`src/rtl/ball_hit_edge_detector_pkg.sv`:
```
// billiard_pkg: edge-code type, edge bit positions and detector FSM states shared by the hit detectors.
package billiard_pkg;
  typedef logic [3:0] edge_code_t;
  localparam int EDGE_LEFT = 3;
  localparam int EDGE_TOP = 2;
  localparam int EDGE_RIGHT = 1;
  localparam int EDGE_BOTTOM = 0;
  localparam edge_code_t X_EDGES = 4'b1010;
  localparam edge_code_t Y_EDGES = 4'b0101;
  typedef enum logic [1:0] {ACCUM, REPORT, HOLDOFF} det_state_t;
endpackage

```
`src/rtl/ball_hit_edge_detector_if.sv`:
```
// ball_hit_edge_detector_if: pixel scan inputs, ball position and collision report of the edge detector.
interface ball_hit_edge_detector_if;
  import billiard_pkg::*;
  logic startOfFrame;
  logic [10:0] pixelX;
  logic [10:0] pixelY;
  logic ballDR;
  logic obstacleDR;
  logic signed [10:0] ballTopLeftX;
  logic signed [10:0] ballTopLeftY;
  logic collision;
  edge_code_t HitEdgeCode;
  modport master(
    output startOfFrame, pixelX, pixelY, ballDR, obstacleDR, ballTopLeftX, ballTopLeftY,
    input collision, HitEdgeCode
  );
  modport slave(
    input startOfFrame, pixelX, pixelY, ballDR, obstacleDR, ballTopLeftX, ballTopLeftY,
    output collision, HitEdgeCode
  );
endinterface

```
`src/rtl/ball_hit_edge_detector_classifier.sv`:
```
// hit_edge_classifier: maps one overlapping pixel's offset inside the ball to the ball edges it touches.
module hit_edge_classifier
  import billiard_pkg::*;
#(
  parameter int BALL_SIZE = 32,
  parameter int EDGE_MARGIN = 4
) (
  input logic hit,
  input logic signed [11:0] offX,
  input logic signed [11:0] offY,
  output edge_code_t edgeCode
);
  logic inBall;
  assign inBall = hit && !offX[11] && !offY[11]
                  && offX[10:0] < 11'(BALL_SIZE) && offY[10:0] < 11'(BALL_SIZE);
  always_comb begin
    edgeCode = '0;
    edgeCode[EDGE_LEFT] = inBall && offX[10:0] < 11'(EDGE_MARGIN);
    edgeCode[EDGE_TOP] = inBall && offY[10:0] < 11'(EDGE_MARGIN);
    edgeCode[EDGE_RIGHT] = inBall && offX[10:0] >= 11'(BALL_SIZE - EDGE_MARGIN);
    edgeCode[EDGE_BOTTOM] = inBall && offY[10:0] >= 11'(BALL_SIZE - EDGE_MARGIN);
  end
endmodule

```
`src/rtl/ball_hit_edge_detector.sv`:
```
// ball_hit_edge_detector: accumulates touched ball edges per frame, reports once per frame with holdoff.
// Optional EDGE_VOTE_EN keeps only the axis with more touching pixels when a corner is hit.
module ball_hit_edge_detector
  import billiard_pkg::*;
#(
  parameter int BALL_SIZE = 32,
  parameter int EDGE_MARGIN = 4,
  parameter int HOLDOFF_FRAMES = 2
) (
  input logic clk,
  input logic reset,
  ball_hit_edge_detector_if.slave bus
);
  localparam int HW = HOLDOFF_FRAMES > 0 ? $clog2(HOLDOFF_FRAMES + 1) : 1;
  det_state_t state, nextState;
  logic [10:0] pixelX1, pixelY1;
  logic ballDR1, obstacleDR1, sof1, sof2;
  logic signed [11:0] offX, offY;
  edge_code_t pixelEdges, edges2, acc, snap, reportCode;
  logic [HW-1:0] holdCnt;
  assign offX = 12'(pixelX1) - 12'(bus.ballTopLeftX);
  assign offY = 12'(pixelY1) - 12'(bus.ballTopLeftY);
  hit_edge_classifier #(.BALL_SIZE(BALL_SIZE), .EDGE_MARGIN(EDGE_MARGIN)) classifier (
    .hit(ballDR1 & obstacleDR1),
    .offX(offX),
    .offY(offY),
    .edgeCode(pixelEdges)
  );
  // edges2 and sof2 are aligned, so a hit arriving with sof2 opens the new frame
  always_ff @(posedge clk)
    if (reset) begin
      pixelX1 <= '0;
      pixelY1 <= '0;
      ballDR1 <= 1'b0;
      obstacleDR1 <= 1'b0;
      sof1 <= 1'b0;
      sof2 <= 1'b0;
      edges2 <= '0;
      acc <= '0;
      snap <= '0;
      holdCnt <= '0;
    end else begin
      pixelX1 <= bus.pixelX;
      pixelY1 <= bus.pixelY;
      ballDR1 <= bus.ballDR;
      obstacleDR1 <= bus.obstacleDR;
      sof1 <= bus.startOfFrame;
      sof2 <= sof1;
      edges2 <= pixelEdges;
      acc <= sof2 ? edges2 : acc | edges2;
      if (state == ACCUM && sof2) snap <= reportCode;
      if (state == REPORT) holdCnt <= HW'(HOLDOFF_FRAMES);
      else if (state == HOLDOFF && sof2) holdCnt <= holdCnt - 1'b1;
    end
`ifdef EDGE_VOTE_EN
  logic [7:0] edgeCnt [4];
  logic [8:0] xSum, ySum;
  logic hasX, hasY;
  always_ff @(posedge clk)
    for (int i = 0; i < 4; i++)
      edgeCnt[i] <= reset ? 8'd0
                  : sof2 ? 8'(edges2[i])
                  : edgeCnt[i] + 8'(edges2[i] && edgeCnt[i] != 8'hff);
  assign xSum = 9'(edgeCnt[EDGE_LEFT]) + 9'(edgeCnt[EDGE_RIGHT]);
  assign ySum = 9'(edgeCnt[EDGE_TOP]) + 9'(edgeCnt[EDGE_BOTTOM]);
  assign hasX = |(acc & X_EDGES);
  assign hasY = |(acc & Y_EDGES);
  always_comb
    reportCode = !(hasX && hasY) ? acc
               : xSum > ySum ? acc & X_EDGES
               : ySum > xSum ? acc & Y_EDGES
               : acc;
`else
  assign reportCode = acc;
`endif
  always_ff @(posedge clk)
    if (reset) state <= ACCUM;
    else state <= nextState;
  always_comb
    nextState = state == REPORT ? (HOLDOFF_FRAMES > 0 ? HOLDOFF : ACCUM)
              : !sof2 ? state
              : state == ACCUM && acc != '0 ? REPORT
              : state == HOLDOFF && holdCnt == HW'(1) ? ACCUM
              : state;
  always_comb begin
    bus.collision = state == REPORT;
    bus.HitEdgeCode = state == REPORT ? snap : '0;
  end
endmodule

```
`src/flat_wrapper.sv`:
```
// flat-port wrapper written by rule: the top's interface ports become plain ports
module ball_hit_edge_detector_flat import billiard_pkg::*;
#(
  parameter int BALL_SIZE = 32,
  parameter int EDGE_MARGIN = 4,
  parameter int HOLDOFF_FRAMES = 2
)
  (clk, reset, bus_startOfFrame, bus_pixelX, bus_pixelY, bus_ballDR, bus_obstacleDR, bus_ballTopLeftX, bus_ballTopLeftY, bus_collision, bus_HitEdgeCode);
  ball_hit_edge_detector_if bus_i ();
  input logic clk;
  input logic reset;
  input wire logic [$bits(bus_i.startOfFrame)-1:0] bus_startOfFrame;
  input wire logic [$bits(bus_i.pixelX)-1:0] bus_pixelX;
  input wire logic [$bits(bus_i.pixelY)-1:0] bus_pixelY;
  input wire logic [$bits(bus_i.ballDR)-1:0] bus_ballDR;
  input wire logic [$bits(bus_i.obstacleDR)-1:0] bus_obstacleDR;
  input wire logic [$bits(bus_i.ballTopLeftX)-1:0] bus_ballTopLeftX;
  input wire logic [$bits(bus_i.ballTopLeftY)-1:0] bus_ballTopLeftY;
  output wire logic [$bits(bus_i.collision)-1:0] bus_collision;
  output wire logic [$bits(bus_i.HitEdgeCode)-1:0] bus_HitEdgeCode;
  assign bus_i.startOfFrame = bus_startOfFrame;
  assign bus_i.pixelX = bus_pixelX;
  assign bus_i.pixelY = bus_pixelY;
  assign bus_i.ballDR = bus_ballDR;
  assign bus_i.obstacleDR = bus_obstacleDR;
  assign bus_i.ballTopLeftX = bus_ballTopLeftX;
  assign bus_i.ballTopLeftY = bus_ballTopLeftY;
  assign bus_collision = bus_i.collision;
  assign bus_HitEdgeCode = bus_i.HitEdgeCode;
  ball_hit_edge_detector #(.BALL_SIZE(BALL_SIZE), .EDGE_MARGIN(EDGE_MARGIN), .HOLDOFF_FRAMES(HOLDOFF_FRAMES)) u_core (.clk(clk), .reset(reset), .bus(bus_i));
endmodule
```
`config.mk`:
```
export PLATFORM = asap7
export DESIGN_NAME = ball_hit_edge_detector_flat
export DESIGN_NICKNAME = d
export VERILOG_FILES = /design/src/rtl/ball_hit_edge_detector_pkg.sv /design/src/rtl/ball_hit_edge_detector_if.sv /design/src/rtl/ball_hit_edge_detector_classifier.sv /design/src/rtl/ball_hit_edge_detector.sv /design/src/flat_wrapper.sv
export SDC_FILE = /design/constraint.sdc
export NUM_CORES = 1
export LEC_CHECK = 0
export BUFFER_PORTS_ARGS = -buffer_cell BUFx2_ASAP7_75t_R
export CAP_MARGIN = 20
export CORE_MARGIN = 1
export CORE_UTILIZATION = 60
export CORNER = TC
export DETAILED_ROUTE_END_ITERATION = 16
export PLACE_DENSITY_LB_ADDON = 0.1
export SLEW_MARGIN = 20
export SYNTH_ARGS = -nofsm -noshare
export SYNTH_HDL_FRONTEND = slang
export SYNTH_SLANG_ARGS = --single-unit
```
`constraint.sdc`:
```
# times in ps, capacitances in fF
create_clock -name clk -period 630 [get_ports clk]
set_clock_uncertainty 15 [all_clocks]
set_input_delay 0 -clock clk [delete_from_list [all_inputs] [get_ports clk]]
set_output_delay 0 -clock clk [all_outputs]
set_load 2 [all_outputs]
```
==> results.py, run 1 <==
metrics = {
    "setup_path": {
        "arrival_ps": 399,
        "worstSetupStartpointType": "flop",
        "critPathKind": "reg -> reg",
        "reg2reg_from": "u_core.pixelX1[3]$_SDFF_PP0_",
        "startpoint": "u_core.pixelX1[3]$_SDFF_PP0_",
        "cp-endpoint": "u_core.edges2[2]$_SDFF_PP0_",
        "ff2ff_path_depth": 7,
        "reg2reg_slack_ps": 260,
        "end_kind": "flop",
        "critPathMaxFanout": 5,
        "r2r-end": "u_core.edges2[2]$_SDFF_PP0_",
        "required_ps": 659,
    },
    "timing": {
        "worstMarginPinSlew_ps": 186,
        "fin_tns_setup_ps": 0,
        "period_needed_ps": 370,
        "maxSlewHeadroom_pct": 41.8,
        "hold_viol_final": 0,
        "worst_hold_slack_ps": 2.41,
        "fmaxAchievable_mhz": 2710,
        "rsz0062_at_grt": "no",
        "setup_violations": 0,
        "drv_slew": 0,
        "worst_slack_ps": 260,
        "fin_crit_sh_pct": 58.7,
    },
    "floorplan": {
        "initial_utilization_pct": 63.2,
        "chipWidth_um": 10.2,
        "die-area_sq_um": 103,
        "core-area_sq_um": 63.4,
        "die_h_um": 10.2,
        "io_pins": 54,
        "rows": 29,
    },
    "clock_tree": {
        "path_clk_slew_ps": 44,
        "numCtsBuffers": 5,
        "cts_setup_buffers": 0,
        "cts_max_level": 2,
        "clk_latency_ps": 59,
        "cts_resized": 0,
        "hold_buffers": 101,
        "cts_tree": "done",
        "clockRootBuffer": "BUFx2",
        "cts.path.max_buffers": 2,
        "clock-sinks": 42,
    },
    "drt": {
        "drt_pass1_iterations": 2,
        "drtAntennaViolNets": 0,
        "route.detailed.drc": 0,
        "num_vias": 3279,
        "routed_via_density": 6.19,
        "drt_iter0_markers": 44,
        "wl_um": 821,
        "wire_per_inst_um": 1.55,
    },
    "power": {
        "seq_power_share_pct": 40.7,
        "p_comb_share_pct": 31.9,
        "swShare_pct": 29.6,
        "power_mw": 0.205,
        "vdd_drop_max_mv": 1.70,
        "p_sw_mw": 0.0608,
        "powerDensity_nw_per_um2": 3810,
        "internal-power_mw": 0.144,
        "pwr-share-clk_pct": 27.4,
        "power_leakage_nw": 45.7,
    },
    "grt": {
        "grt_pass1_vias": 3159,
        "grt_max_degree": 32,
        "overflow": 0,
        "grt_pass1_wl_um": 1350,
        "grt.total_usage_pct": 10.1,
    },
    "logic_synthesis": {
        "synth_warnings": 1,
        "ys_seq_elements": 42,
        "yosysMostFrequentCell": "DFFHQNx1",
        "synth.distinct_cells": 36,
        "ys.flop_type": "DFFHQNx1",
        "avgSynthCellArea_sq_um": 0.129,
        "async_reset_ff_share_pct": 0,
        "synth_largest_area_cell": "DFFHQNx1",
        "syn_inst": 310,
        "yosys-top-cells-count": "42 x DFFHQNx1, 34 x AND2x2, 27 x INVx1, 19 x NAND2x1, 17 x NOR2x1",
        "syn_area_sq_um": 40.1,
        "synthTopCellsByArea": "DFFHQNx1 31%, AND2x2 7.4%, XOR2x2 6.4%",
        "synth_top_area_share_pct": 30.6,
        "syn_nets": 359,
        "seq_area_frac_synth_pct": 30.6,
    },
    "layout": {
        "n_antenna_cell": 0,
        "stdcell_area_sq_um": 53.9,
        "finalNetCount": 520,
        "n_fill_cell": 243,
        "syn_to_final_growth_pct": 34.6,
        "drive_gt1_share_pct": 60.8,
    },
    "min_path": {
        "hold_class": "in -> reg",
    },
    "outcome": {
        "status": "finished, final reports clean",
    },
    "placed_design": {
        "gp_congestion": 0.535,
        "dp_hpwl_um": 497,
        "port_buffers": 53,
        "post_dp_cell_area_sq_um": 45.0,
        "pre_cts_ws_ps": 268,
    },
    "flow_run": {
        "cap_violations": 0,
    },
}
==> power by group through the flow <==
stage,registers (mW),logic (mW),clock network [mW]
floorplan,0.0866,0.0441,0
global placement,0.0868,0.0524,0
detailed placement,0.0869,0.0528,0
CTS,0.0834,0.0633,0.0564
global route,0.0838,0.0680,0.0584
finish,0.0836,0.0654,0.0563
==> cell families (layout without fill, tap and decap cells) <==
logic type      Yosys count  after routing  synth area share (%)
simple gates            129            129                  30.1
compound gates           60             60                  17.7
flops                    42             42                  30.6
buf+inv                  35            197                  4.62
xor+xnor                 34             34                  13.8
fa+ha+maj                10             10                  3.28
==> layout make-up <==
type / count / area, sq um / area share [%]
flip-flops and latches: 42 / 12.2 / 22.7
inverters: 27 / 1.18 / 2.19
repair buffers: 162 / 11.8 / 21.9
clock inverters: 2 / 0.219 / 0.406
multi-input cells: 233 / 26.0 / 48.2
clock buffers: 6 / 0.802 / 1.49
well taps: 58 / 1.69 / 3.14
==> per-stage QoR <==
| stage | utilization [%] | std cells |
|---|---|---|
| after floorplan | - | 310 |
| after global placement | 70.9 | 413 |
| after detailed placement | 70.9 | 413 |
| after CTS | 84.1 | 522 |
| after global routing | 85.0 | 530 |
| final | 85.0 | 530 |
==> sequential cells by signal, indices dropped and copies added, names as in the netlist <==
signal and cells:
u_core.pixelX1 11, u_core.sof2 1, u_core.holdCnt 2, u_core.acc 4
u_core.obstacleDR1 1, u_core.ballDR1 1, u_core.sof1 1, u_core.state 2
u_core.pixelY1 11, u_core.snap 4, u_core.edges2 4
==> per-layer routing <==
| layer | up-vias | global-route usage, % | routed length (um) | part of all wire (%) |
|---|---|---|---|---|
| M7 | - | 0 | 0 | 0 |
| M6 | 0 | 0 | 0 | 0 |
| M5 | 0 | 2.69 | 28 | 3.4 |
| M4 | 29 | 3.71 | 69 | 8.4 |
| M3 | 165 | 22.5 | 435 | 53 |
| M2 | 1707 | 19.8 | 287 | 35 |
| M1 | 1378 | - | - | - |
==> worst min path at each step <==
stage / from / endpoint / cells past startpoint
floorplan: bus_ballDR / u_core.ballDR1$_SDFF_PP0_ / 1
global placement: bus_pixelY[7] / u_core.pixelY1[7]$_SDFF_PP0_ / 2
detailed placement: bus_pixelX[2] / u_core.pixelX1[2]$_SDFF_PP0_ / 2
CTS: bus_pixelY[1] / u_core.pixelY1[1]$_SDFF_PP0_ / 5
global route: bus_ballTopLeftY[10] / u_core.edges2[0]$_SDFF_PP0_ / 4
finish: bus_ballTopLeftX[1] / u_core.edges2[3]$_SDFF_PP0_ / 6
==> placed cells by master (no fill, tap or decap), types with 2 or more instances in the layout <==
cell type	instances
OAI21x1	5
AND5x1	6
NOR2x1	17
AO221x1	2
MAJx2	10
AND2x2	34
XNOR2x2	14
AND4x1	4
NAND3x1	2
AO21x1	11
AND3x1	13
DFFHQNx1	42
NAND2x1	19
OAI22x1	2
INVx1	27
OR2x2	14
NOR3x1	4
OA21x2	16
XOR2x2	16
OR4x1	2
AOI21x1	4
XNOR2x1	4
OA211x2	9
OR5x1	2
AO22x1	4
BUFx2	167
OR3x1	12
==> critical path: stages (launching register included) <==
cell,delay (ps)
DFFHQNx1,82
XOR2x2,42
OA211x2,46
OAI21x1,21
XNOR2x2,37
OR5x1,50
NOR3x1,23
AND5x1,40
(Power assumes the default switching activity.)
==> run 2, diff against run 1 <==
--- a/config.mk
+++ b/config.mk
@@ -8,7 +8,7 @@
 export BUFFER_PORTS_ARGS = -buffer_cell BUFx2_ASAP7_75t_R
 export CAP_MARGIN = 20
 export CORE_MARGIN = 1
-export CORE_UTILIZATION = 60
+export CORE_UTILIZATION = 57
 export CORNER = TC
 export DETAILED_ROUTE_END_ITERATION = 16
 export PLACE_DENSITY_LB_ADDON = 0.1
==> constraint.sdc (replaced) <==
# times in ps, capacitances in fF
create_clock -name clk -period 360 [get_ports clk]
set_clock_uncertainty 15 [all_clocks]
set_input_delay 0 -clock clk [delete_from_list [all_inputs] [get_ports clk]]
set_output_delay 0 -clock clk [all_outputs]
set_load 2 [all_outputs]
==> run 2 against run 1 <==
  * Sequential cell count stayed put
  * Worst setup slack got worse by 250 ps
  * Worst hold slack lost 0.76 ps
  * Sequential share of layout area barely moved
  * Critical path type unchanged
  * Critical endpoint unchanged
==> results.py, run 2 (same netlist as run 1, synthesis figures left out) <==
metrics = {
    "outcome": {
        "status": "finished, final reports clean",
    },
    "timing": {
        "period_needed_ps": 353,
        "setup_violations": 0,
        "fin_crit_sh_pct": 98.0,
        "drv_slew": 0,
        "worstMarginPinSlew_ps": 198,
        "maxSlewHeadroom_pct": 38.1,
        "worst_hold_slack_ps": 1.65,
        "hold_viol_final": 0,
        "worst_slack_ps": 7.34,
        "fmaxAchievable_mhz": 2840,
    },
    "setup_path": {
        "critPathMaxFanout": 5,
        "path_cells": "XOR2x2 > OA211x2 > BUFx6f > OAI21x1 > AOI21x1 > OR5x1 > NOR3x1 > AND5x1",
        "required_ps": 388,
        "worstSetupStartpointType": "flop",
        "cpPeakStageDelay_ps": 80,
        "cp_num_buf_inv": 1,
        "arrival_ps": 380,
        "end_kind": "flop",
        "cp_top_family": "simple AND/OR/NAND/NOR gates",
        "cp_slowest_cell": "DFFHQNx2",
        "critPathKind": "reg -> reg",
    },
    "placed_design": {
        "port_buffers": 53,
        "placed_cells": 416,
        "gp_congestion": 0.542,
        "pre_cts_ws_ps": 0.761,
        "dp_hpwl_um": 496,
    },
    "layout": {
        "mostFrequentLayoutCells": "165 x BUFx2, 41 x DFFHQNx1, 34 x AND2x2",
        "stdcell_count": 536,
        "finish.utilization_pct": 80.3,
        "drive_gt1_share_pct": 61.3,
        "mostFrequentLayoutCell": "BUFx2",
        "finalNetCount": 524,
        "n_antenna_cell": 0,
        "n_fill_cell": 329,
        "syn_to_final_growth_pct": 35.0,
        "top_regs": "u_core.pixelX1 (11), u_core.pixelY1 (11)",
    },
    "power": {
        "internal-power_mw": 0.227,
        "p_comb_share_pct": 35.1,
        "power_mw": 0.331,
        "powerDensity_nw_per_um2": 6130,
        "power_leakage_nw": 46.0,
        "p_sw_mw": 0.104,
        "vdd_drop_max_mv": 1.75,
        "swShare_pct": 31.4,
        "seq_power_share_pct": 44.1,
        "pwr-share-clk_pct": 20.9,
    },
    "drt": {
        "drt_iter0_markers": 50,
        "num_vias": 3256,
        "drtAntennaViolNets": 0,
        "drt_pass1_iterations": 3,
        "routed_via_density": 6.07,
        "wl_um": 789,
        "wire_per_inst_um": 1.47,
        "route.detailed.drc": 0,
    },
    "floorplan": {
        "chipWidth_um": 10.4,
        "rows": 30,
        "io_pins": 54,
        "die-area_sq_um": 108,
        "core-area_sq_um": 67.4,
        "die_h_um": 10.4,
        "initial_utilization_pct": 59.5,
    },
    "grt": {
        "overflow": 0,
        "grt_pass1_wl_um": 1290,
        "grt_pass1_vias": 3221,
        "grt_max_degree": 32,
        "grt.total_usage_pct": 8.97,
    },
    "clock_tree": {
        "numCtsBuffers": 5,
        "cts_max_level": 2,
        "clockRootBuffer": "BUFx2",
        "cts.path.max_buffers": 2,
        "path_clk_slew_ps": 43,
        "clk_latency_ps": 57,
        "clock-sinks": 42,
        "cts_tree": "done",
    },
    "flow_run": {
        "cap_violations": 0,
    },
    "min_path": {
        "hold_class": "in -> reg",
    },
}
==> run 2: changes by cell type in the layout (fill, tap and decap cells not counted) <==
cell,before,now
BUFx24,1,0
DFFHQNx1,42,41
BUFx6f,0,2
DFFHQNx2,0,1
INVx6,1,0
BUFx3,0,4
INVx3,0,2
BUFx2,167,165
==> run 2: power groups by stage <==
| stage | clock network (mW) | registers, mW | logic [mW] |
|---|---|---|---|
| 2_1_floorplan | 0 | 0.152 | 0.0771 |
| 3_3_place_gp | 0 | 0.152 | 0.0921 |
| 3_5_place_dp | 0 | 0.152 | 0.0927 |
| 4_1_cts | 0.0694 | 0.146 | 0.111 |
| 5_1_grt | 0.0729 | 0.147 | 0.121 |
| 6_report | 0.0691 | 0.146 | 0.116 |
==> run 2: worst paths after layout <==
kind                                                    from                          end  slack [ps]  depth (start not counted)
worst max-delay path            u_core.pixelX1[3]$_SDFF_PP0_  u_core.edges2[2]$_SDFF_PP0_           7                          8
worst min-delay path                     bus_ballTopLeftX[0]  u_core.edges2[3]$_SDFF_PP0_           2                          6
worst max register to register  u_core.pixelX1[3]$_SDFF_PP0_  u_core.edges2[2]$_SDFF_PP0_           7                          8
worst min register to register        u_core.sof1$_SDFF_PP0_       u_core.sof2$_SDFF_PP0_          34                          1
==> run 2: per-stage QoR <==
step                setup TNS (ps)  instance area [sq um]
detailed placement               0                   45.1
global route                -0.988                   54.1
finish                           0                   54.1
floorplan                        0                   40.1
global placement                 0                   45.1
CTS                              0                   53.2
==> run 2: area by class of cell <==
class / instances / area [sq um] / area share, %
sequential: 42 / 12.3 / 22.7
timing repair buffer: 166 / 12.3 / 22.8
inverter: 27 / 1.18 / 2.18
clock inverter: 3 / 0.248 / 0.458
tap: 60 / 1.75 / 3.24
multi-input combinational: 233 / 26.0 / 48.0
clock buffer: 5 / 0.365 / 0.674
==> run 2: metal layers <==
| layer | vias to the layer above | global-route usage (%) | wire length, um |
|---|---|---|---|
| M1 | 1383 | - | - |
| M2 | 1696 | 16.9 | 278 |
| M3 | 144 | 19.7 | 408 |
| M4 | 33 | 3.42 | 64 |
| M5 | 0 | 3.33 | 37 |
| M6 | 0 | 0 | 0 |
| M7 | - | 0 | 0 |
==> run 2: what timing repair did <==
item / 4_1_cts / 5_1_grt
setup endpoints to repair: 3 / 4
setup buffers: 2 / 3
hold buffers: 101 / 6
resized for setup: 0 / 1
pin swaps: 2 / 9
endpoints found under the hold margin: 36 / 6
gates cloned: 0 / 0
==> run 2: worst register-to-register path: cells and delay by family (launching register included) <==
family / cells / stage delay [ps]
AOI/OAI and AO/OA: 3 / 72
xor gates and xnor gates: 1 / 37
DFF: 1 / 80
buffers and inverters: 1 / 22
and+or+nand+nor: 3 / 114
==> run 3, diff against run 2 <==
--- a/config.mk
+++ b/config.mk
@@ -8,7 +8,7 @@
 export BUFFER_PORTS_ARGS = -buffer_cell BUFx2_ASAP7_75t_R
 export CAP_MARGIN = 20
 export CORE_MARGIN = 1
-export CORE_UTILIZATION = 57
+export CORE_UTILIZATION = 51
 export CORNER = TC
 export DETAILED_ROUTE_END_ITERATION = 16
 export PLACE_DENSITY_LB_ADDON = 0.1
==> constraint.sdc (replaced) <==
# times in ps, capacitances in fF
create_clock -name clk -period 310 [get_ports clk]
set_clock_uncertainty 15 [all_clocks]
set_input_delay 0 -clock clk [delete_from_list [all_inputs] [get_ports clk]]
set_output_delay 0 -clock clk [all_outputs]
set_load 2 [all_outputs]
==> run 3 against run 2 <==
  * Sequential power grew 16%
  * Combinational power grew 28%
  * Worst setup slack lost 47 ps
  * Register-to-register slack lost 47 ps
  * Fmax grew 0.89%
  * The run now ends with negative setup slack unresolved
==> results.py, run 3 (same netlist as run 1, synthesis figures left out) <==
metrics = {
    "layout": {
        "stdcell_count": 571,
        "top_regs": "u_core.pixelX1 (11), u_core.pixelY1 (11)",
        "mostFrequentLayoutCells": "164 x BUFx2, 42 x DFFHQNx1, 38 x BUFx3",
        "n_antenna_cell": 0,
        "n_fill_cell": 382,
        "syn_to_final_growth_pct": 42.8,
        "finish.utilization_pct": 75.2,
        "drive_gt1_share_pct": 63.5,
        "finalNetCount": 555,
        "mostFrequentLayoutCell": "BUFx2",
    },
    "placed_design": {
        "gp_congestion": 0.525,
        "placed_cells": 455,
        "dp_hpwl_um": 531,
        "port_buffers": 53,
        "pre_cts_ws_ps": -35.7,
    },
    "drt": {
        "drt_iter0_markers": 15,
        "drtAntennaViolNets": 0,
        "drt_pass1_iterations": 4,
        "routed_via_density": 5.80,
        "wl_um": 788,
        "wire_per_inst_um": 1.38,
        "num_vias": 3314,
        "route.detailed.drc": 0,
    },
    "floorplan": {
        "initial_utilization_pct": 52.7,
        "core-area_sq_um": 76.0,
        "die_h_um": 10.9,
        "die-area_sq_um": 118,
        "chipWidth_um": 10.9,
        "rows": 32,
        "io_pins": 54,
    },
    "timing": {
        "hold_viol_final": 0,
        "rsz0062_at_grt": "yes",
        "setup_violations": 4,
        "fmaxAchievable_mhz": 2860,
        "fin_crit_sh_pct": 113,
        "maxSlewHeadroom_pct": 72.0,
        "period_needed_ps": 350,
        "drv_slew": 0,
        "worst_slack_ps": -39.6,
        "worstMarginPinSlew_ps": 89.7,
        "worst_hold_slack_ps": 1.10,
    },
    "power": {
        "powerDensity_nw_per_um2": 7570,
        "seq_power_share_pct": 39.0,
        "power_mw": 0.433,
        "p_comb_share_pct": 34.2,
        "swShare_pct": 29.3,
        "p_sw_mw": 0.127,
        "pwr-share-clk_pct": 26.8,
        "vdd_drop_max_mv": 3.01,
        "power_leakage_nw": 50.0,
        "internal-power_mw": 0.306,
    },
    "clock_tree": {
        "numCtsBuffers": 5,
        "cts_tree": "done",
        "path_clk_slew_ps": 47,
        "cts.path.max_buffers": 2,
        "cts_resized": 0,
        "clock-sinks": 42,
        "clockRootBuffer": "BUFx2",
        "cts_max_level": 2,
        "clk_latency_ps": 59,
    },
    "setup_path": {
        "end_kind": "flop",
        "cp_num_buf_inv": 0,
        "worstSetupStartpointType": "flop",
        "cp_slowest_cell": "DFFHQNx1",
        "path_cells": "XOR2x2 > OA211x2 > OAI21x1 > XNOR2x2 > OR5x1 > NOR3x1 > AND5x1",
        "ff2ff_path_depth": 7,
        "r2r-end": "u_core.edges2[2]$_SDFF_PP0_",
        "arrival_ps": 380,
        "critPathMaxFanout": 5,
        "required_ps": 340,
        "reg2reg_slack_ps": -40,
        "critPathKind": "reg -> reg",
        "cp_top_family": "simple AND/OR/NAND/NOR gates",
        "cpPeakStageDelay_ps": 79,
        "critical_path_depth": 7,
        "reg2reg_from": "u_core.pixelX1[3]$_SDFF_PP0_",
    },
    "grt": {
        "grt.total_usage_pct": 8.34,
        "grt_pass1_wl_um": 1340,
        "grt_max_degree": 20,
        "overflow": 0,
        "grt_pass1_vias": 3366,
    },
    "min_path": {
        "hold_class": "in -> reg",
        "min_path_cells": 4,
        "min_to": "u_core.edges2[1]$_SDFF_PP0_",
        "hp-start": "bus_ballTopLeftY[10]",
    },
    "flow_run": {
        "cap_violations": 0,
    },
    "outcome": {
        "violations": "negative setup slack",
        "status": "finished, violations left",
    },
}
==> run 3: cell types whose count changed in the layout (fill, tap and decap cells not counted) <==
| cell | previous run | this run |
|---|---|---|
| BUFx3 | 4 | 38 |
| BUFx6f | 2 | 0 |
| INVx3 | 2 | 0 |
| BUFx2 | 165 | 164 |
| BUFx24 | 0 | 1 |
| DFFHQNx1 | 41 | 42 |
| DFFHQNx2 | 1 | 0 |
| INVx6 | 0 | 1 |
==> run 3: repair_timing <==
item,CTS,global route
endpoints found under the hold margin,36,5
setup buffers,2,0
endpoints found under the setup margin,4,4
hold buffers,101,5
==> run 3: tightest hold or removal path: stages <==
cell and delay [ps]:
BUFx2 17, XNOR2x2 26, XNOR2x2 29, AND5x1 25
==> run 3: worst max path at each step <==
stage,startpoint,end,slack (ps)
floorplan,u_core.pixelX1[6]$_SDFF_PP0_,u_core.edges2[0]$_SDFF_PP0_,-29
global placement,u_core.pixelX1[6]$_SDFF_PP0_,u_core.edges2[1]$_SDFF_PP0_,-33
detailed placement,u_core.pixelX1[6]$_SDFF_PP0_,u_core.edges2[3]$_SDFF_PP0_,-36
CTS,u_core.pixelX1[3]$_SDFF_PP0_,u_core.edges2[2]$_SDFF_PP0_,-39
global route,u_core.pixelX1[2]$_SDFF_PP0_,u_core.edges2[2]$_SDFF_PP0_,-47
finish,u_core.pixelX1[3]$_SDFF_PP0_,u_core.edges2[2]$_SDFF_PP0_,-40
==> run 3: metrics by stage <==
| step | instance area (sq um) | setup TNS (ps) |
|---|---|---|
| detailed placement | 48.3 | -142 |
| CTS | 56.8 | -153 |
| finish | 57.2 | -156 |
| global placement | 48.3 | -132 |
| global route | 57.2 | -187 |
| floorplan | 40.1 | -118 |
==> run 3: layer usage <==
metal	up-vias	track usage, %	wire [um]
M6	0	0	0
M3	109	18.5	406
M5	0	2.85	35
M4	38	3.41	56
M2	1720	15.5	290
M1	1447	-	-
M7	-	0	0
==> run 3: final cells by class <==
| class | instances | area, sq um | share of cell area, % |
|---|---|---|---|
| Clock inverter | 2 | 0.219 | 0.382 |
| Inverter | 27 | 1.18 | 2.06 |
| Sequential cell | 42 | 12.2 | 21.4 |
| Tap cell | 64 | 1.87 | 3.26 |
| Multi-Input combinational cell | 233 | 26.0 | 45.4 |
| Timing Repair Buffer | 197 | 14.9 | 26.1 |
| Clock buffer | 6 | 0.802 | 1.40 |
==> run 3: power groups by stage <==
stage	Sequential [mW]	Combinational (mW)	Clock, mW
after floorplan	0.176	0.0895	0
after global placement	0.176	0.123	0
after detailed placement	0.176	0.124	0
after CTS	0.169	0.146	0.117
after global routing	0.169	0.155	0.120
final	0.169	0.148	0.116
